--- src/rtl/trap_ctrl.sv ---
// trap_ctrl: commit-stage trap sequencer for an M-mode-only core.
//
// Picks one trap from the committing instruction's exception flags plus the
// pending timer interrupt. It then steps through a pipeline flush, a machine
// CSR write (mepc/mcause/mtval) and a PC redirect to mtvec. An mret is
// handled the same way, except that the CSR write is skipped and the
// redirect goes to mepc.
//
// Optional feature (compile-time macro TRAP_VECTORED_EN):
//   When defined, an interrupt taken while mtvec_i[1:0] == 2'b01 is vectored
//   to base + 4*cause. When undefined, mtvec_i[1:0] is ignored and every
//   trap goes direct to base.
//
// Ports:
//   clk, rst            clock and synchronous active-high reset
//   commit_valid_i      commit request, sampled only in IDLE
//   commit_ready_o      high only in IDLE
//   except_i[15:0]      exception flags; see the bit map in the localparams
//   pc_i, tval_i        PC and trap value of the committing instruction
//   mtvec_i, mepc_i     current CSR values
//   mie_global_i        mstatus.MIE
//   mtie_i              mie.MTIE
//   flush_o             one-cycle pipeline flush pulse
//   csr_we_o            one-cycle write strobe for mepc/mcause/mtval
//   csr_mepc_o, csr_mcause_o, csr_mtval_o
//                       CSR write data; valid with csr_we_o, 0 otherwise
//   trap_enter_o        pulses with csr_we_o; the CSR file stacks MIE
//   mret_o              pulses with flush_o for an mret
//   redirect_valid_o    redirect request
//   redirect_ready_i    IFU accepts the redirect
//   redirect_pc_o       target PC; valid with redirect_valid_o, 0 otherwise
//   dbg_state_o         current FSM state (0 IDLE, 1 FLUSH, 2 CSR_WR,
//                       3 REDIRECT)
//
// Redirect handshake:
//   redirect_valid_o stays high, and redirect_pc_o stays stable, until
//   redirect_ready_i is seen high at a clock edge. The transfer completes
//   at that edge.
module trap_ctrl #(
  parameter int XLEN        = 32,
  parameter int ECALL_CAUSE = 11
) (
  input  logic            clk,
  input  logic            rst,
  input  logic            commit_valid_i,
  output logic            commit_ready_o,
  input  logic [15:0]     except_i,
  input  logic [XLEN-1:0] pc_i,
  input  logic [XLEN-1:0] tval_i,
  input  logic [XLEN-1:0] mtvec_i,
  input  logic [XLEN-1:0] mepc_i,
  input  logic            mie_global_i,
  input  logic            mtie_i,
  output logic            flush_o,
  output logic            csr_we_o,
  output logic [XLEN-1:0] csr_mepc_o,
  output logic [XLEN-1:0] csr_mcause_o,
  output logic [XLEN-1:0] csr_mtval_o,
  output logic            trap_enter_o,
  output logic            mret_o,
  output logic            redirect_valid_o,
  input  logic            redirect_ready_i,
  output logic [XLEN-1:0] redirect_pc_o,
  output logic [1:0]      dbg_state_o
);

  // Bit positions within except_i.
  localparam int B_FETCH_ACC = 15;
  localparam int B_FETCH_PF  = 14;
  localparam int B_LOAD_ACC  = 13;
  localparam int B_LOAD_PF   = 12;
  localparam int B_STORE_ACC = 11;
  localparam int B_STORE_PF  = 10;
  localparam int B_FETCH_MIS = 9;
  localparam int B_LOAD_MIS  = 8;
  localparam int B_STORE_MIS = 7;
  localparam int B_ECALL     = 6;
  localparam int B_MRET      = 5;
  localparam int B_SRET      = 4;
  localparam int B_URET      = 3;
  localparam int B_ILLEGAL   = 2;
  localparam int B_BREAK     = 1;
  localparam int B_TIMER     = 0;

  typedef enum logic [1:0] {IDLE, FLUSH, CSR_WR, REDIRECT} state_t;

  state_t            state_q;
  logic              commit_ready_q, flush_q, mret_q, csr_we_q, trap_enter_q;
  logic              redirect_valid_q, is_mret_q;
  logic [XLEN-1:0]   mepc_q, mcause_q, mtval_q, target_q;

  logic              irq_pend;
  logic              sync_hit;
  logic              tval_used;
  logic [4:0]        sync_cause;
  logic              take_trap, take_mret;
  logic [XLEN-1:0]   mcause_d, mtval_d, target_d, base;

  // Decode of the request presented in IDLE: fixed priority, with the
  // interrupt ahead of every synchronous exception.
  always_comb begin
    irq_pend   = except_i[B_TIMER] & mie_global_i & mtie_i;
    sync_hit   = 1'b1;
    tval_used  = 1'b1;
    sync_cause = 5'd0;
    if (except_i[B_BREAK]) begin
      sync_cause = 5'd3;
      tval_used  = 1'b0;
    end
    else if (except_i[B_FETCH_PF])  sync_cause = 5'd12;
    else if (except_i[B_FETCH_ACC]) sync_cause = 5'd1;
    // sret/uret do not exist on an M-only core, so they report as illegal.
    else if (except_i[B_ILLEGAL] | except_i[B_SRET] | except_i[B_URET])
      sync_cause = 5'd2;
    else if (except_i[B_FETCH_MIS]) sync_cause = 5'd0;
    else if (except_i[B_ECALL]) begin
      sync_cause = 5'(ECALL_CAUSE);
      tval_used  = 1'b0;
    end
    else if (except_i[B_STORE_MIS]) sync_cause = 5'd6;
    else if (except_i[B_LOAD_MIS])  sync_cause = 5'd4;
    else if (except_i[B_STORE_PF])  sync_cause = 5'd15;
    else if (except_i[B_LOAD_PF])   sync_cause = 5'd13;
    else if (except_i[B_STORE_ACC]) sync_cause = 5'd7;
    else if (except_i[B_LOAD_ACC])  sync_cause = 5'd5;
    else sync_hit = 1'b0;

    take_trap = irq_pend | sync_hit;
    // A masked timer bit can be set alongside mret; it does not block it.
    take_mret = ~take_trap & except_i[B_MRET];

    if (irq_pend) mcause_d = {1'b1, {(XLEN-4){1'b0}}, 3'd7};
    else          mcause_d = {{(XLEN-5){1'b0}}, sync_cause};
    mtval_d = (!irq_pend && tval_used) ? tval_i : '0;

    base     = {mtvec_i[XLEN-1:2], 2'b00};
    target_d = take_mret ? mepc_i : base;
`ifdef TRAP_VECTORED_EN
    if (irq_pend && mtvec_i[1:0] == 2'b01)
      target_d = base + {mcause_d[XLEN-3:0], 2'b00};
`endif
  end

`ifndef TRAP_VECTORED_EN
  logic unused_mtvec_mode;
  assign unused_mtvec_mode = ^mtvec_i[1:0];
`endif

  always_ff @(posedge clk) begin
    if (rst) begin
      state_q          <= IDLE;
      commit_ready_q   <= 1'b1;
      flush_q          <= 1'b0;
      mret_q           <= 1'b0;
      csr_we_q         <= 1'b0;
      trap_enter_q     <= 1'b0;
      redirect_valid_q <= 1'b0;
      is_mret_q        <= 1'b0;
      mepc_q           <= '0;
      mcause_q         <= '0;
      mtval_q          <= '0;
      target_q         <= '0;
    end else begin
      case (state_q)
        IDLE: begin
          // A request with nothing to take is accepted as a no-op.
          if (commit_valid_i && (take_trap || take_mret)) begin
            state_q        <= FLUSH;
            commit_ready_q <= 1'b0;
            flush_q        <= 1'b1;
            mret_q         <= take_mret;
            is_mret_q      <= take_mret;
            mepc_q         <= pc_i;
            mcause_q       <= mcause_d;
            mtval_q        <= mtval_d;
            target_q       <= target_d;
          end
        end
        FLUSH: begin
          flush_q <= 1'b0;
          mret_q  <= 1'b0;
          if (is_mret_q) begin
            state_q          <= REDIRECT;
            redirect_valid_q <= 1'b1;
          end else begin
            state_q      <= CSR_WR;
            csr_we_q     <= 1'b1;
            trap_enter_q <= 1'b1;
          end
        end
        CSR_WR: begin
          csr_we_q         <= 1'b0;
          trap_enter_q     <= 1'b0;
          state_q          <= REDIRECT;
          redirect_valid_q <= 1'b1;
        end
        REDIRECT: begin
          if (redirect_ready_i) begin
            state_q          <= IDLE;
            redirect_valid_q <= 1'b0;
            commit_ready_q   <= 1'b1;
          end
        end
        default: state_q <= IDLE;
      endcase
    end
  end

  assign commit_ready_o   = commit_ready_q;
  assign flush_o          = flush_q;
  assign mret_o           = mret_q;
  assign csr_we_o         = csr_we_q;
  assign trap_enter_o     = trap_enter_q;
  assign csr_mepc_o       = csr_we_q ? mepc_q   : '0;
  assign csr_mcause_o     = csr_we_q ? mcause_q : '0;
  assign csr_mtval_o      = csr_we_q ? mtval_q  : '0;
  assign redirect_valid_o = redirect_valid_q;
  assign redirect_pc_o    = redirect_valid_q ? target_q : '0;
  assign dbg_state_o      = state_q;

endmodule

--- config.mk ---
export PLATFORM = asap7
export DESIGN_NAME = trap_ctrl
export DESIGN_NICKNAME = d
export VERILOG_FILES = /design/src/rtl/trap_ctrl.sv
export SDC_FILE = /design/constraint.sdc
export NUM_CORES = 1
export LEC_CHECK = 0
export BUFFER_PORTS_ARGS = -buffer_cell BUFx3_ASAP7_75t_R
export CELL_PAD_IN_SITES_DETAIL_PLACEMENT = 0
export CELL_PAD_IN_SITES_GLOBAL_PLACEMENT = 1
export CORE_ASPECT_RATIO = 0.7
export CORE_UTILIZATION = 30
export CORNER = WC
export CTS_CLUSTER_DIAMETER = 50
export DETAILED_ROUTE_END_ITERATION = 16
export PLACE_DENSITY_LB_ADDON = 0.1
export SKIP_LAST_GASP = 1
export SLEW_MARGIN = 30
export SYNTH_ARGS = -nofsm -noshare
export SYNTH_HDL_FRONTEND = slang
export SYNTH_SLANG_ARGS = --single-unit
--- constraint.sdc ---
# times in ps, capacitances in fF
create_clock -name clk -period 990 [get_ports clk]
set_input_delay 198 -clock clk [delete_from_list [all_inputs] [get_ports clk]]
set_output_delay 198 -clock clk [all_outputs]
set_load 3 [all_outputs]
==> out/results.ini, run 1 <==
[outcome]
status = finished clean

[logic_synthesis]
ys.warnings.count = 1
synth.distinct_cells = 24
synth_seq_cells = 109
synth_cells = 721
synth_area_sq_um = 87.5
syn_avg_cell_area_sq_um = 0.121
yosysSeqAreaShare_pct = 36.3

[cts]
cts.sinks = 109
cts_hold_buf = 0
cts_buffer_depth = 2
cts_root_buffer = BUFx4
cts_tree = done
clkTransAtPathRegs_ps = 51
clk_latency_ps = 102
cts_setup_buffers = 0
cts_resized = 0
numCtsBuffers = 9
htreeDepth = 3

[placement]
post_dp_cell_area_sq_um = 103
dp_slack_ps = 251
place.gp.congestion = 0.543
portBuffers = 256
dp.cells = 972
hpwl_um = 1640

[power]
ir_drop_v = 0.000897
p_leak_nw = 1480
power_density_nw_per_um2 = 2390

[worst_setup_path]
end_kind = output pin
critPathKind = reg -> out
critPathMaxFanout = 20
arrival_ps = 481
critical_path_required_ps = 792
startpoint_type = flip-flop

[final_layout]
fin_util_pct = 37.1
n_fill_cell = 1429
drive_gt1_share_pct = 49.2
layout_commonest_cell = BUFx3
regArea_sq_um = 31.8
final_cell_mix = BUFx3, NOR2x1, DFFHQNx1, OA211x2, NAND2x1
multiInputGateArea_sq_um = 42.7
fin_area_sq_um = 106
nNetsFinal = 1031
num_antenna_cells = 0
layoutNonFillerInstCount = 990
area_growth_pct = 21.0

[sta]
slew_headroom_pct = 30.1
worst_pin_slew_ps = 224
setup_viol = 0
max_freq_mhz = 1470
layout_setup_ws_ps = 311
hold_viol_final = 0
fin_crit_ps = 679
skew_ps = 9.04
slew_viol_final = 0
rsz0062_at_grt = false
finalCritPeriodShare_pct = 68.6
fin_setup_tns_ps = 0

[grt]
grt.overflow.total = 0
grt_max_degree = 75
grt_pass1_wl_um = 3390
grt_pass1_vias = 6483
track_usage_pct = 7.32

[detailed_routing]
wl_um = 2250
vias = 6548
drc = 0
via_per_inst = 6.61
m3WireLength_um = 929
ant_nets = 0
wl_m4_um = 228
dr.pass1.iters = 2
wl_m2_um = 917
drtIter0Drc = 100
wl_per_cell_um = 2.27

[job]
cap_violations = 0

[hold_path]
hold_class = reg -> reg

[die]
rows = 52
die_w_um = 22.4
core_area_sq_um = 286
die-area_sq_um = 365
start_util_pct = 30.6
ioPinCount = 286
die_h_um = 16.3

[cells in the mapped netlist]
cell / count / area, sq um
AND2x2: 30 / 2.62
AND3x1: 39 / 3.41
AO21x1: 37 / 3.24
AOI211x1: 3 / 0.525
AOI21x1: 5 / 0.583
AOI221x1: 2 / 0.408
BUFx12f: 3 / 0.787
BUFx2: 102 / 7.44
BUFx3: 36 / 3.15
BUFx4f: 4 / 0.467
BUFx6f: 3 / 0.437
DFFHQNx1: 109 / 31.8
INVx1: 15 / 0.656
NAND2x1: 65 / 5.69
NAND3x2: 1 / 0.292
NOR2x1: 142 / 12.4
OA211x2: 67 / 7.81
OA21x2: 43 / 4.39
OAI21x1: 1 / 0.117
OR2x2: 5 / 0.437
OR3x1: 3 / 0.262
OR4x1: 3 / 0.306
OR5x1: 2 / 0.233
TIELOx1: 1 / 0.0437
[through the flow]
| stage | hold slack (ps) | total power, mW |
|---|---|---|
| 2_1_floorplan | 81.5 | 0.187 |
| 3_3_place_gp | 86.7 | 0.195 |
| 3_5_place_dp | 85.9 | 0.196 |
| 4_1_cts | 87.3 | 0.255 |
| 5_1_grt | 88.4 | 0.262 |
| 6_report | 84.9 | 0.253 |
[sequential cells by signal, summed over array words and instances, names as in the netlist]
name              cells
commit_ready_o        1
mcause_q              5
is_mret_q             1
redirect_valid_o      1
dbg_state_o           2
trap_enter_o          1
target_q             32
mret_o                1
mtval_q              32
mepc_q               32
flush_o               1
[power breakdown]
part           leakage, nW  switching, mW  total (mW)  internal [mW]
sequential             298        0.00905       0.125          0.116
clock                 34.2         0.0361      0.0608         0.0247
combinational         1140         0.0322      0.0670         0.0336
[cells by family (layout without fill, tap and decap cells)]
kind of cell | Yosys count | after routing | synth area share (%)
compound gates | 158 | 158 | 19.5
buf+inv | 163 | 302 | 14.8
flops | 109 | 109 | 36.3
other cells | 1 | 27 | 0.0500
simple gates | 290 | 290 | 29.3
[critical path, cell delays in order (launching register included)]
cell      delay [ps]
DFFHQNx2         158
BUFx2            121
NOR2x1            49
BUFx3             43
[layout make-up]
type                       instances  share of cell area, %
tap                              104                   2.86
clock inverter                     5                  0.633
multi-input combinational        448                   40.4
timing repair buffer             271                   22.9
clock buffer                      11                   1.39
inverter                          15                  0.647
tie                               27                   1.12
sequential                       109                   30.1
[path summary, 6_finish.rpt]
kind / start / end / slack (ps) / cells after the start
max: redirect_valid_o / redirect_pc_o[8] / 311 / 3
min: flush_o / flush_o / 85 / 1
max reg2reg: dbg_state_o[1] / mepc_q[14] / 498 / 3
min reg2reg: flush_o / flush_o / 85 / 1
[per-layer routing]
layer | GRT usage [%] | vias up | part of all wire, %
M7 | 0 | - | 0
M6 | 0 | 0 | 0
M5 | 3.13 | 0 | 7.5
M4 | 3.63 | 177 | 10
M3 | 13.0 | 431 | 41
M2 | 16.4 | 3359 | 41
M1 | - | 2581 | -
No activity file was read; power rests on OpenSTA's default activity.
==> run 2, diff against run 1 <==
==> constraint.sdc (replaced) <==
# times in ps, capacitances in fF
create_clock -name clk -period 710 [get_ports clk]
set_input_delay 142 -clock clk [delete_from_list [all_inputs] [get_ports clk]]
set_output_delay 142 -clock clk [all_outputs]
set_load 3 [all_outputs]
==> run 2 against run 1 <==
  * Non-clock buffer count increased by 3
  * Register-to-register slack got worse by 250 ps
  * Clock skew is 1.6 ps lower
  * Clock power rose by 37%
  * Combinational power grew 40%
  * Final area increased by 0.28%
  * Largest power group unchanged
  * Hold slack lost 16 ps
  * Global-route usage is 0.20 points lower
==> out/results.ini, run 2 (synthesis results as in run 1) <==
[worst_setup_path]
end_kind = output pin
reg2reg_slack_ps = 249  ; -249 ps
startpoint_type = flip-flop
crit_family = buffers and inverters
critPathKind = reg -> out
cp_slowest_stage_delay_ps = 154  ; -4 ps
path_buf_inv = 4  ; +2
cpMaxStageDelayCell = DFFHQNx3
arrival_ps = 510  ; +29 ps
critical_path_required_ps = 568  ; -224 ps
crit_chain = BUFx12 > BUFx10 > BUFx2 > NOR2x1 > BUFx3
critPathMaxFanout = 13  ; -35%

[die]
die-area_sq_um = 365  ; unchanged
core_area_sq_um = 286  ; unchanged
die_h_um = 16.3  ; unchanged
ioPinCount = 286  ; unchanged
rows = 52  ; unchanged
die_w_um = 22.4  ; unchanged
start_util_pct = 30.6  ; unchanged

[hold_path]
hold_class = in -> reg

[final_layout]
num_antenna_cells = 0  ; unchanged
layout_commonest_cell = BUFx3
fin_util_pct = 37.2  ; +0.10 points
final_cell_mix = BUFx3, NOR2x1, DFFHQNx1, OA211x2, NAND2x1
nNetsFinal = 1034  ; +0.29%
layoutNonFillerInstCount = 993  ; +0.30%
reg.largest.list = mepc_q (32), mtval_q (32), target_q (32)
drive_gt1_share_pct = 49.4  ; +0.17 points
area_growth_pct = 21.4

[detailed_routing]
wl_per_cell_um = 2.21  ; -2.5%
wl_um = 2200  ; -2.2%
via_per_inst = 6.58  ; -0.47%
drtIter0Drc = 131  ; +31%
vias = 6537  ; -0.17%
dr.pass1.iters = 2  ; unchanged
ant_nets = 0  ; unchanged
drc = 0  ; unchanged

[grt]
grt_max_degree = 72  ; -4.0%
grt_pass1_vias = 6369  ; -1.8%
grt_pass1_wl_um = 3300  ; -2.7%
grt.overflow.total = 0  ; unchanged
track_usage_pct = 7.12  ; -0.20 points

[cts]
cts_root_buffer = BUFx4
cts_resized = 0  ; unchanged
cts_buffer_depth = 2  ; unchanged
htreeDepth = 3  ; unchanged
numCtsBuffers = 9  ; unchanged
cts.sinks = 109  ; unchanged
cts_hold_buf = 0  ; unchanged
clk_latency_ps = 100  ; -3 ps
cts_tree = done
cts_setup_buffers = 0  ; unchanged
clkTransAtPathRegs_ps = 47  ; -3 ps

[placement]
place.gp.congestion = 0.548  ; +0.92%
portBuffers = 256  ; unchanged
hpwl_um = 1620  ; -1.7%
dp_slack_ps = 89.7  ; -161 ps
dp.cells = 975  ; +0.31%

[sta]
fin_setup_tns_ps = 0  ; unchanged
skew_ps = 7.44  ; -1.60 ps
layout_setup_ws_ps = 58.1  ; -253 ps
setup_viol = 0  ; unchanged
hold_viol_final = 0  ; unchanged
finalCritPeriodShare_pct = 91.8
rsz0062_at_grt = false
max_freq_mhz = 1530
worst_pin_slew_ps = 218  ; -5.90 ps
fin_crit_ps = 652
slew_viol_final = 0  ; unchanged
slew_headroom_pct = 31.9  ; +1.8 points

[power]
total_power_mw = 0.351  ; +39%
p_leak_nw = 1490  ; +0.73%
ir_drop_v = 0.00117  ; +31%
power_density_nw_per_um2 = 3310  ; +38%

[outcome]
status = finished clean

[job]
cap_violations = 0  ; unchanged

## run 2: cell type report
cell class	count	area (sq um)
well taps	104	3.03
tie cells	27	1.18
clock buffers	14	1.74
clock inverters	2	0.146
flip-flops and latches	109	31.8
inverters	15	0.700
multi-input cells	448	42.7
fillers	1431	180
repair buffers	274	24.8
## run 2: worst paths after layout
kind / cells after the start / end / from
min reg2reg: 1 / flush_o / flush_o
min: 2 / redirect_valid_o / rst
max reg2reg: 4 / mtval_q[25] / dbg_state_o[1]
max: 5 / csr_mepc_o[16] / trap_enter_o
## run 2: per-layer routing
metal | up-vias | track usage (%) | wire [um]
M1 | 2587 | - | -
M2 | 3319 | 15.9 | 889
M3 | 452 | 12.2 | 887
M4 | 179 | 3.94 | 242
M5 | 0 | 3.28 | 176
M6 | 0 | 0 | 0
M7 | - | 0 | 0
## run 2: through the flow
stage	hold slack [ps]	area (sq um)
2_1_floorplan	81.5	88.6
3_3_place_gp	86.3	103
3_5_place_dp	86.3	104
4_1_cts	62.5	106
5_1_grt	61.2	106
6_report	68.9	106
## run 2: power by group
part / leakage [nW] / switching, mW / internal (mW) / total, mW
Combinational: 1160 / 0.0447 / 0.0479 / 0.0938
Sequential: 298 / 0.0124 / 0.161 / 0.174
Clock: 32.5 / 0.0470 / 0.0361 / 0.0831
Total: 1490 / 0.104 / 0.245 / 0.351
